`config.mk`:
```
export PLATFORM = asap7
export DESIGN_NAME = kmc_npr_ctl_flat
export DESIGN_NICKNAME = d
export VERILOG_FILES = /design/src/rtl/kmc_npr_ctl_if.sv /design/src/rtl/kmc_npr_ctl.sv /design/src/flat_wrapper.sv
export SDC_FILE = /design/constraint.sdc
export NUM_CORES = 1
export LEC_CHECK = 0
export ABC_AREA = 1
export BUFFER_PORTS_ARGS = -buffer_cell BUFx2_ASAP7_75t_R
export CAP_MARGIN = 20
export CORE_MARGIN = 1.2
export CORE_UTILIZATION = 57
export CORNER = BC
export DETAILED_ROUTE_END_ITERATION = 12
export GPL_TIMING_DRIVEN = 0
export PLACE_DENSITY = 0.91
export SYNTH_ARGS = -nofsm -noshare
export SYNTH_HDL_FRONTEND = slang
export SYNTH_SLANG_ARGS = --single-unit
```
`constraint.sdc`:
```
# times in ps, capacitances in fF
create_clock -name clk -period 302 [get_ports clk]
set_clock_uncertainty 15 [all_clocks]
set_input_delay 15.1 -clock clk [delete_from_list [all_inputs] [get_ports clk]]
set_output_delay 15.1 -clock clk [all_outputs]
set_load 2 [all_outputs]
```
`src/rtl/kmc_npr_ctl_if.sv`:
```
// KMC NPR bus-side handshake: request/acknowledge, write flag, byte lanes,
// 18-bit address and write data. The controller is the master.
interface kmc_npr_ctl_if;
    logic        devREQO;
    logic        devACKI;
    logic        devWRU;
    logic        devLOBYTE;
    logic        devHIBYTE;
    logic [17:0] devADDRO;
    logic [15:0] devDATAO;

    modport master (
        output devREQO, devWRU, devLOBYTE, devHIBYTE, devADDRO, devDATAO,
        input  devACKI
    );

    modport slave (
        input  devREQO, devWRU, devLOBYTE, devHIBYTE, devADDRO, devDATAO,
        output devACKI
    );
endinterface

```
`src/rtl/kmc_npr_ctl.sv`:
```
// KMC NPR (DMA) transfer controller: latches a microcode-issued transfer,
// requests the bus until acknowledged, then pulses DONE for one cycle.
// Optional bus timeout controlled by macro KMC_NPR_TIMEOUT_EN; when it is
// undefined the request waits indefinitely and kmcNXM is tied to 0.
module kmc_npr_ctl (
    input  logic                clk,
    input  logic                rst,
    input  logic                kmcMCLR,
    input  logic                kmcNPRSTART,
    input  logic                kmcNPRO,
    input  logic                kmcBYTE,
    input  logic [15:0]         kmcNPRIA,
    input  logic [15:0]         kmcNPROA,
    input  logic [15:0]         kmcNPROD,
    input  logic [1:0]          kmcXADDR,
    kmc_npr_ctl_if.master       bus,
    output logic                kmcNPRBUSY,
    output logic                kmcNPRDONE,
    output logic                kmcNXM
);

    typedef enum logic [1:0] {
        IDLE = 2'd0,
        REQ  = 2'd1,
        DONE = 2'd2,
        ERR  = 2'd3
    } state_t;

    state_t      state;
    state_t      nstate;

    logic        lat_wr;
    logic        lat_byte;
    logic [1:0]  lat_xaddr;
    logic [15:0] lat_addr;
    logic [15:0] lat_data;

    logic        accept;
    logic        timeout;

    logic        req_o;
    logic        wru_o;
    logic        lo_o;
    logic        hi_o;
    logic [15:0] data_o;

    assign accept = (state == IDLE) && kmcNPRSTART && !kmcMCLR;

`ifdef KMC_NPR_TIMEOUT_EN
    logic [7:0] tmo_cnt;
    logic       nxm_q;

    assign timeout = (state == REQ) && !bus.devACKI && (tmo_cnt == 8'd255);

    // Timeout counter: cleared when a transfer is accepted, counts REQ cycles
    always_ff @(posedge clk or posedge rst) begin
        if (rst) begin
            tmo_cnt <= '0;
        end else if (accept) begin
            tmo_cnt <= '0;
        end else if (state == REQ) begin
            tmo_cnt <= tmo_cnt + 8'd1;
        end
    end

    // Sticky non-existent-memory flag, cleared only by master clear or reset
    always_ff @(posedge clk or posedge rst) begin
        if (rst) begin
            nxm_q <= 1'b0;
        end else if (kmcMCLR) begin
            nxm_q <= 1'b0;
        end else if (timeout) begin
            nxm_q <= 1'b1;
        end
    end

    assign kmcNXM = nxm_q;
`else
    assign timeout = 1'b0;
    assign kmcNXM  = 1'b0;
`endif

    // State register
    always_ff @(posedge clk or posedge rst) begin
        if (rst) begin
            state <= IDLE;
        end else begin
            state <= nstate;
        end
    end

    // Transfer parameter latches, loaded when a start is accepted in IDLE
    always_ff @(posedge clk or posedge rst) begin
        if (rst) begin
            lat_wr    <= 1'b0;
            lat_byte  <= 1'b0;
            lat_xaddr <= '0;
            lat_addr  <= '0;
            lat_data  <= '0;
        end else if (accept) begin
            lat_wr    <= kmcNPRO;
            lat_byte  <= kmcBYTE;
            lat_xaddr <= kmcXADDR;
            lat_addr  <= kmcNPRO ? kmcNPROA : kmcNPRIA;
            lat_data  <= kmcNPROD;
        end
    end

    // Next-state logic; master clear overrides ACK and start
    always_comb begin
        nstate = state;
        if (kmcMCLR) begin
            nstate = IDLE;
        end else begin
            case (state)
                IDLE: if (kmcNPRSTART) nstate = REQ;
                REQ: begin
                    if (bus.devACKI) begin
                        nstate = DONE;
                    end else if (timeout) begin
                        nstate = ERR;
                    end
                end
                DONE:    nstate = IDLE;
                ERR:     nstate = IDLE;
                default: nstate = IDLE;
            endcase
        end
    end

    // Bus-side outputs: everything except the address is gated by REQ
    always_comb begin
        req_o      = 1'b0;
        wru_o      = 1'b0;
        lo_o       = 1'b0;
        hi_o       = 1'b0;
        data_o     = '0;
        kmcNPRDONE = 1'b0;
        case (state)
            REQ: begin
                req_o  = 1'b1;
                wru_o  = lat_wr;
                lo_o   = !lat_byte || !lat_addr[0];
                hi_o   = !lat_byte ||  lat_addr[0];
                data_o = lat_wr ? lat_data : '0;
            end
            DONE:    kmcNPRDONE = 1'b1;
            default: ;
        endcase
    end

    assign kmcNPRBUSY    = (state != IDLE);
    assign bus.devREQO   = req_o;
    assign bus.devWRU    = wru_o;
    assign bus.devLOBYTE = lo_o;
    assign bus.devHIBYTE = hi_o;
    assign bus.devDATAO  = data_o;
    assign bus.devADDRO  = {lat_xaddr, lat_addr[15:1], lat_addr[0] & lat_byte};

endmodule
```
`src/flat_wrapper.sv`:
```
// flat-port wrapper written by rule: the top's interface ports become plain ports
module kmc_npr_ctl_flat 
  (clk, rst, kmcMCLR, kmcNPRSTART, kmcNPRO, kmcBYTE, kmcNPRIA, kmcNPROA, kmcNPROD, kmcXADDR, kmcNPRBUSY, kmcNPRDONE, kmcNXM, bus_devREQO, bus_devWRU, bus_devLOBYTE, bus_devHIBYTE, bus_devADDRO, bus_devDATAO, bus_devACKI);
  kmc_npr_ctl_if bus_i ();
  input  logic clk;
  input  logic rst;
  input  logic kmcMCLR;
  input  logic kmcNPRSTART;
  input  logic kmcNPRO;
  input  logic kmcBYTE;
  input  logic [15:0] kmcNPRIA;
  input  logic [15:0] kmcNPROA;
  input  logic [15:0] kmcNPROD;
  input  logic [1:0] kmcXADDR;
  output logic kmcNPRBUSY;
  output logic kmcNPRDONE;
  output logic kmcNXM;
  output wire logic [$bits(bus_i.devREQO)-1:0] bus_devREQO;
  output wire logic [$bits(bus_i.devWRU)-1:0] bus_devWRU;
  output wire logic [$bits(bus_i.devLOBYTE)-1:0] bus_devLOBYTE;
  output wire logic [$bits(bus_i.devHIBYTE)-1:0] bus_devHIBYTE;
  output wire logic [$bits(bus_i.devADDRO)-1:0] bus_devADDRO;
  output wire logic [$bits(bus_i.devDATAO)-1:0] bus_devDATAO;
  input wire logic [$bits(bus_i.devACKI)-1:0] bus_devACKI;
  assign bus_devREQO = bus_i.devREQO;
  assign bus_devWRU = bus_i.devWRU;
  assign bus_devLOBYTE = bus_i.devLOBYTE;
  assign bus_devHIBYTE = bus_i.devHIBYTE;
  assign bus_devADDRO = bus_i.devADDRO;
  assign bus_devDATAO = bus_i.devDATAO;
  assign bus_i.devACKI = bus_devACKI;
  kmc_npr_ctl u_core (.clk(clk), .rst(rst), .kmcMCLR(kmcMCLR), .kmcNPRSTART(kmcNPRSTART), .kmcNPRO(kmcNPRO), .kmcBYTE(kmcBYTE), .kmcNPRIA(kmcNPRIA), .kmcNPROA(kmcNPROA), .kmcNPROD(kmcNPROD), .kmcXADDR(kmcXADDR), .bus(bus_i), .kmcNPRBUSY(kmcNPRBUSY), .kmcNPRDONE(kmcNPRDONE), .kmcNXM(kmcNXM));
endmodule
```
==> results of run 1 <==
-- cell type report --
cell class / count / share of cell area, %
tie cells: 39 / 2.80
plain buffers: 35 / 6.06
flip-flops and latches: 38 / 23.7
inverters: 57 / 4.17
multi-input cells: 154 / 32.5
repair buffers: 223 / 27.0
clock buffers: 6 / 0.887
well taps: 60 / 2.88
-- synth_stat cells, types with 2 or more instances --
| cell | n |
|---|---|
| DFFASRHQNx1 | 38 |
| OAI21x1 | 48 |
| OA21x2 | 2 |
| NOR3x1 | 6 |
| AOI21x1 | 20 |
| NAND2x2 | 3 |
| NOR2x2 | 14 |
| NOR2x1 | 10 |
| INVx1 | 55 |
| NAND2x1 | 18 |
| AND3x1 | 18 |
| NOR3x2 | 14 |
| BUFx6f | 3 |
| BUFx12f | 4 |
| BUFx2 | 19 |
| BUFx3 | 8 |
-- timing repair --
item	4_1_cts	5_1_grt
hold endpoints to repair	55	27
hold buffers	102	25
gates resized for setup	0	0
-- metal layers --
metal  vias to the layer above  global-route usage [%]
M7                           -                       0
M6                           0                       0
M5                           0                    2.52
M4                          46                    5.35
M3                         297                    24.3
M2                        1875                    21.2
M1                        1351                       -
-- sequential cells by signal (all words and copies together) (netlist names) --
register	count
u_core.lat_byte	1
u_core.lat_addr	16
u_core.lat_data	16
u_core.lat_wr	1
u_core.state	2
u_core.lat_xaddr	2
-- stage by stage --
step	hold slack [ps]	instance area [µm²]	total power (µW)	cells
after global placement	13.7	50.8	522	478
final	1.04	60.8	679	612
after global routing	1.56	60.8	701	612
after detailed placement	14.0	51.0	528	479
after floorplan	-0.0281	42.1	455	323
after CTS	-24.6	59.0	662	587
-- logic make-up (layout without fill, tap and decap cells) --
logic type      count (synthesis)  count (layout)  synth area share [%]
flops                          38              38                  35.6
compound gates                 70              70                  20.1
buf+inv                        92             321                  15.4
other cells                     2              39                 0.216
simple gates                   84              84                  28.7
-- power groups by stage --
stage / Sequential, µW / Clock [µW] / Combinational [µW]
2_1_floorplan: 230 / 0 / 225
3_3_place_gp: 231 / 0 / 291
3_5_place_dp: 232 / 0 / 296
4_1_cts: 226 / 97.7 / 338
5_1_grt: 229 / 103 / 369
6_report: 227 / 96.8 / 355
-- final timing paths --
kind / from / endpoint / slack [ps]
max: u_core.state[0] / bus_devDATAO[5] / 79
min: rst / u_core.lat_data[8] / 1
max reg2reg: u_core.state[1] / u_core.lat_xaddr[1] / 110
min reg2reg: u_core.lat_xaddr[0] / u_core.lat_xaddr[0] / 36
max in group asynchronous: rst / u_core.lat_addr[15] / 206
min in group clk: kmcMCLR / u_core.state[1] / 3
-- worst min-delay path: stages --
cell	delay, ps
BUFx2	11
BUFx2	12
INVx1	51
==> impl_metrics.yaml, run 1 <==
cts:
  clk_latency_ps: 38
  htreeDepth: 2
  cts_tree: "done"
  clkSlewWorstSetupHoldPaths_ps: 28
  cts_setup_buffers: 0
  clock_path_buffers: 2
  cts_sinks: 38
  cts_buffers: 5
  clockRootBuffer: "BUFx2"
route:
  num_vias: 3569
  drc: 0
  top_layer: "M5"
  drt-total-wl_um: 1110
  ant_nets: 0
  wl_m3_um: 601
  drt_iter0_markers: 49
  wire_per_inst_um: 1.81
  vias_per_cell: 5.83
  dr.pass1.iters: 4
  m4RoutedLength_um: 141
  wirelength_m2_um: 330
setup_path:
  path_buf_inv: 3
  path_cells: "INVx1, AND2x2, BUFx2, AND3x1, BUFx2"
  path_common_cell: "BUFx2"
  crit_type: "register to primary output"
  crit_path_top_delay_cell: "DFFASRHQNx1"
  cp-end-kind: "primary output"
  required_ps: 272
  crit_cells: 5
  arrival_ps: 193
  rr_worst_depth: 6
  start_kind: "register"
  worst-path-max-fanout: 10
  slowest_delay_ps: 53
  path_delay_family: "buffers and inverters"
floorplan:
  die_h_um: 10.8
  chipWidth_um: 10.8
  num_rows: 30
  io_pins: 98
  start_util_pct: 59.7
  core_area_um2: 67.8
  die_area_um2: 117
sta:
  setup_ws_ps: 79.0
  max_slew_margin_pct: 56.4
  hold_viol_final: 0
  tightestPinTransition_ps: 139
  finalSetupTns_ps: 0
  fmax_mhz: 4480
  layout_min_cycle_time_ps: 223
  finalCritPeriodShare_pct: 73.8
  finalSetupViolations: 0
  rsz0062_at_grt: "no"
  maxSlewViolCount: 0
pwr:
  ir_drop_uv: 3450
  p_sw_share_pct: 39.4
  combPwrFrac_pct: 52.3
  p_clk_share_pct: 14.3
  p_sw_uw: 268
  power_density_nw_per_um2: 11200
  leakage_uw: 0.0300
  p_int_uw: 412
  p_seq_share_pct: 33.5
synth:
  synthFlopType: "DFFASRHQNx1"
  yosys_warnings: 1
  synthDistinctLibCells: 22
  synth_area_leader_cell: "DFFASRHQNx1"
  async_flop_share_pct: 100
  synth.avg_cell_area_um2: 0.142
  synthesis.instances: 286
  ys_ff_latch: 38
  synth_top_area_share_pct: 35.6
  ys_seq_area_share_pct: 35.6
  synth_area_um2: 40.5
  synth_area_leaders: "DFFASRHQNx1 (36%), OAI21x1 (14%), NOR3x2 (10%)"
job:
  cap_viol_max_count: 0
global_route:
  grt_pass1_vias: 3411
  grt_max_degree: 21
  grt_pass1_wl_um: 1620
  overflow: 0
  gr-usage-all-layers_pct: 11.0
cells_and_area:
  fillers: 239
  final_layout_size_suffix_gt1_share_pct: 54.3
  seq_area_um2: 14.4
  final_common_cell: "BUFx2"
  final_util_pct: 89.7
  layout_common_cells: "BUFx2 (246), INVx1 (55), OAI21x1 (48), DFFASRHQNx1 (38), TIEHIx1 (38)"
  area_growth_pct: 50.3
  multi_input_area_um2: 19.8
  fin_nets: 610
  diodes: 0
run_status:
  outcome: "complete, no violations"
min_path:
  hold_class: "input pin to asynchronous set/reset pin"
place:
  io_buffers: 95
  place_congestion: 0.567
  hpwl_um: 639
  dp_slack_ps: 127
Power figures use the tool's default switching activity.
==> run 2: changes to the inputs <==
Settings changed: CORE_UTILIZATION 57 to 48, PLACE_DENSITY 0.91 to 0.82.
Clock period 302 ps to 190 ps, I/O delays scaled along.
==> impl_metrics.yaml, run 2 (synthesis gave the netlist of run 1 again) <==
run_status:
  outcome: "finished, violations left"
  violations: "negative setup slack"
sta:
  maxSlewViolCount: 0
  tightestPinTransition_ps: 128
  fmax_mhz: 5210
  finalSetupViolations: 11
  rsz0062_at_grt: "yes"
  layout_min_cycle_time_ps: 192
  finalCritPeriodShare_pct: 101
  hold_viol_final: 0
  setup_ws_ps: -1.85
  max_slew_margin_pct: 60.0
pwr:
  leakage_uw: 0.0329
  p_clk_share_pct: 17.5
  power.total_uw: 1160
  p_sw_share_pct: 37.2
  power_density_nw_per_um2: 18000
  combPwrFrac_pct: 51.4
  p_int_uw: 728
  ir_drop_uv: 4940
  p_sw_uw: 430
  p_seq_share_pct: 31.1
cells_and_area:
  fin_cells: 651
  design_area_um2: 64.5
  area_growth_pct: 59.2
  final_util_pct: 79.3
  layout_common_cells: "BUFx2 (253), INVx1 (53), OAI21x1 (48), DFFASRHQNx1 (38), TIEHIx1 (38)"
  diodes: 0
  fillers: 326
  fin_nets: 641
  seq_area_um2: 14.4
  multi_input_area_um2: 20.0
  final_layout_size_suffix_gt1_share_pct: 57.4
  final_common_cell: "BUFx2"
  reg_top3: "u_core.lat_addr x16, u_core.lat_data x16"
setup_path:
  reg2reg_to: "u_core.lat_data[1]"
  worst-path-max-fanout: 5
  slowest_delay_ps: 49
  crit_path_top_delay_cell: "DFFASRHQNx1"
  required_ps: 166
  worstReg2RegStart: "u_core.state[0]"
  crit_type: "register to primary output"
  path_cells: "INVx2, AND2x4, BUFx3, AND3x1, BUFx2"
  start_kind: "register"
  reg2reg_setup_slack_ps: -0.4
  cp-end-kind: "primary output"
  rr_worst_depth: 7
  arrival_ps: 167
route:
  dr.pass1.iters: 4
  vias_per_cell: 5.38
  num_vias: 3505
  drt-total-wl_um: 1010
  wire_per_inst_um: 1.56
  drt_iter0_markers: 70
  ant_nets: 0
  drc: 0
place:
  hpwl_um: 640
  dpl_cell_area_um2: 51.2
  dpl.cell_count: 485
  place_congestion: 0.522
  io_buffers: 95
  dp_slack_ps: 19.3
cts:
  cts_sinks: 38
  clkSlewWorstSetupHoldPaths_ps: 26
  clock_path_buffers: 2
  cts_buffers: 5
  clk_latency_ps: 38
  cts_tree: "done"
  clockRootBuffer: "BUFx2"
  htreeDepth: 2
global_route:
  grt_max_degree: 22
  grt_pass1_wl_um: 1580
  grt_pass1_vias: 3457
  gr-usage-all-layers_pct: 8.83
  overflow: 0
min_path:
  worstHoldStart: "kmcNPROA[3]"
  hold_class: "input pin to register"
  whs_endpoint: "u_core.lat_addr[3]"
  hold_path_depth: 7
floorplan:
  core_area_um2: 81.3
  die_h_um: 11.6
  num_rows: 33
  start_util_pct: 49.8
  die_area_um2: 134
  io_pins: 98
  chipWidth_um: 11.6
job:
  cap_viol_max_count: 0
[run 2: changes by cell type in the layout (fill, tap and decap cells not counted), sizes merged]
cell / before / now
BUF: 264 / 297
[run 2: per-stage QoR]
| stage | setup TNS (ps) | hold slack [ps] |
|---|---|---|
| 6_report | -8.54 | 1.05 |
| 5_1_grt | -131 | 0.642 |
| 4_1_cts | -13.9 | -31.2 |
| 3_5_place_dp | 0 | 9.59 |
| 3_3_place_gp | 0 | 9.42 |
| 2_1_floorplan | 0 | -5.63 |
[run 2: routing by layer]
metal  vias to the layer above  track usage [%]  routed length [µm]
M1                        1413                -                   -
M2                        1852             17.4                 325
M3                         198             19.0                 534
M4                          42             4.14                 111
M5                           0             2.32                  42
M6                           0                0                   0
M7                           -                0                   0
[run 2: what timing repair did]
action | 4_1_cts | 5_1_grt
endpoints found under the setup margin | 21 | 30
endpoints found under the hold margin | 55 | 46
resized for setup | 18 | 13
hold buffers | 102 | 48
gates cloned | 1 | 1
setup buffers | 4 | 3
pin swaps | 0 | 2
[run 2: critical path: cells and delay by family (launching register included)]
| family | cells | cell delay [ps] |
|---|---|---|
| flops | 1 | 49 |
| buf+inv | 3 | 42 |
| simple gates | 2 | 36 |
[run 2: worst max-delay path by stage]
stage,from,endpoint,cells past startpoint
after floorplan,u_core.state[1],u_core.lat_data[0],5
after global placement,u_core.state[1],u_core.lat_data[15],5
after detailed placement,u_core.state[0],bus_devDATAO[3],5
after CTS,u_core.state[0],bus_devDATAO[1],5
after global routing,u_core.state[0],bus_devDATAO[8],5
final,u_core.state[0],bus_devDATAO[9],5
[run 2: final cells by class]
class                      count  area share [%]
buffer                        34            5.95
clock buffer                   8            1.31
inverter                      57            3.98
multi-input combinational    154            31.0
sequential                    38            22.3
tap                           66            2.99
tie                           39            2.65
timing repair buffer         255            29.8
[run 2: power by group through the flow]
stage / clock network, µW / logic [µW] / registers, µW
6_report: 203 / 595 / 360
5_1_grt: 213 / 623 / 363
4_1_cts: 203 / 557 / 360
3_5_place_dp: 0 / 472 / 368
3_3_place_gp: 0 / 464 / 368
2_1_floorplan: 0 / 357 / 366
==> run 3: changes to the inputs <==
--- a/config.mk
+++ b/config.mk
@@ -14,4 +14,5 @@
 export DETAILED_ROUTE_END_ITERATION = 12
 export GPL_TIMING_DRIVEN = 0
+export MAX_ROUTING_LAYER = M5
 export PLACE_DENSITY = 0.82
 export SYNTH_ARGS = -nofsm -noshare
--- a/constraint.sdc
+++ b/constraint.sdc
@@ -4,3 +4,3 @@
 set_input_delay 9.5 -clock clk [delete_from_list [all_inputs] [get_ports clk]]
 set_output_delay 9.5 -clock clk [all_outputs]
-set_load 2 [all_outputs]
+set_load 1 [all_outputs]
==> impl_metrics.yaml, run 3 (synthesis gave the netlist of run 1 again) <==
sta:
  layout_min_cycle_time_ps: 191
  finalCritPeriodShare_pct: 100
  rsz0062_at_grt: "yes"
  finalSetupViolations: 2
  fmax_mhz: 5250
  hold_viol_final: 0
  max_slew_margin_pct: 60.4
  maxSlewViolCount: 0
  tightestPinTransition_ps: 127
  setup_ws_ps: -0.539
  fin_hold_ws_ps: 2.41
place:
  io_buffers: 95
  hpwl_um: 640
  place_congestion: 0.567
  dpl.cell_count: 485
  dp_slack_ps: 19.4
cells_and_area:
  fin_nets: 651
  layout_common_cells: "BUFx2 (250), INVx1 (53), OAI21x1 (48), BUFx3 (42)"
  final_layout_size_suffix_gt1_share_pct: 58.0
  fin_cells: 661
  final_common_cell: "BUFx2"
  reg_top3: "u_core.lat_addr x16, u_core.lat_data x16"
  diodes: 0
  area_growth_pct: 61.3
global_route:
  grtUsagem3_pct: 19.1
  overflow: 0
  gr-usage-m2_pct: 17.7
  busiest_layer: "M3"
  grt_pass1_wl_um: 1570
  grtUsagem4_pct: 3.88
  grt_max_degree: 22
  grt_pass1_vias: 3441
  gr-usage-all-layers_pct: 11.5
route:
  vias_per_cell: 5.46
  wire_per_inst_um: 1.57
  drc: 0
  dr.pass1.iters: 2
  drt_iter0_markers: 117
  num_vias: 3610
  ant_nets: 0
  drt-total-wl_um: 1040
setup_path:
  crit_path_top_delay_cell: "DFFASRHQNx1"
  crit_type: "register to primary output"
  worst-path-max-fanout: 5
  arrival_ps: 166
  cp-end-kind: "primary output"
  start_kind: "register"
  required_ps: 166
  slowest_delay_ps: 50
  path_delay_family: "flip-flops"
  path_buf_inv: 3
  path_cells: "INVx2, AND2x4, BUFx6f, AND3x1, BUFx3"
job:
  cap_viol_max_count: 0
pwr:
  p_sw_uw: 415
  ir_drop_uv: 4980
  leakage_uw: 0.0337
  p_clk_share_pct: 17.5
  p_seq_share_pct: 31.3
  combPwrFrac_pct: 51.2
  p_int_uw: 738
  p_sw_share_pct: 36.0
  power_density_nw_per_um2: 17700
run_status:
  outcome: "finished, violations left"
  violations: "negative setup slack"
cts:
  htreeDepth: 2
  cts_buffers: 5
  clkSlewWorstSetupHoldPaths_ps: 26
  cts_sinks: 38
  clock_path_buffers: 2
  cts_tree: "done"
  clk_latency_ps: 38
  clockRootBuffer: "BUFx2"
floorplan:
  core_area_um2: 81.3
  num_rows: 33
  chipWidth_um: 11.6
  die_h_um: 11.6
  io_pins: 98
  die_area_um2: 134
  start_util_pct: 49.8
min_path:
  hold_class: "input pin to register"
[run 3: worst reg2reg max path, stage delays in order (launching register included)]
cell,delay [ps]
DFFASRHQNx1,49
BUFx3,19
NAND2x2,13
BUFx12f,18
NOR3x1,23
BUFx2,17
NOR2x1,7
BUFx2,13
[run 3: path summary, 6_finish.rpt]
check,slack [ps],start,cells after the start,endpoint
setup / recovery,-0.5,u_core.state[0],5,bus_devDATAO[1]
hold / removal,2,kmcNPROA[3],7,u_core.lat_addr[3]
setup reg to reg,4,u_core.state[1],7,u_core.lat_byte
hold reg to reg,35,u_core.lat_data[15],3,u_core.lat_data[15]
max in group asynchronous,93,rst,5,u_core.lat_wr
min in group asynchronous,6,rst,4,u_core.lat_byte
[run 3: metrics by stage]
step                      cell area, µm²  total power, µW  util, %  setup TNS (ps)
after floorplan                     42.1              705        -               0
after global routing                65.3             1190     80.3           -89.3
final                               65.3             1150     80.3          -0.745
after global placement              51.0              814     62.7               0
after detailed placement            51.2              822     63.0               0
after CTS                           60.1             1100     73.9           -2.19
[run 3: layer usage]
metal / wire length [µm] / up-vias / share of wire (%)
M1: - / 1435 / -
M2: 329 / 1899 / 32
M3: 543 / 231 / 52
M4: 124 / 45 / 12
M5: 42 / 0 / 4.0
M6: 0 / 0 / 0
M7: 0 / - / 0
[run 3: cell type report]
cell class                 count  area (µm²)
tie                           39        1.71
fill                         317        16.0
clock buffer                   8       0.846
sequential                    38        14.4
inverter                      57        2.57
multi-input combinational    154        19.8
tap                           66        1.92
timing repair buffer         265        20.2
buffer                        34        3.83
[run 3: timing repair]
action,in CTS,in global routing
endpoints found under the setup margin,21,33
endpoints found under the hold margin,55,47
setup buffers,4,12
cloned,1,2
gates resized for setup,15,21
hold buffers,101,49
[run 3: power by group through the flow]
stage          Combinational, µW  Sequential (µW)  Clock, µW
2_1_floorplan                339              366          0
3_3_place_gp                 446              368          0
3_5_place_dp                 453              368          0
4_1_cts                      536              360        203
5_1_grt                      619              363        212
6_report                     590              361        202
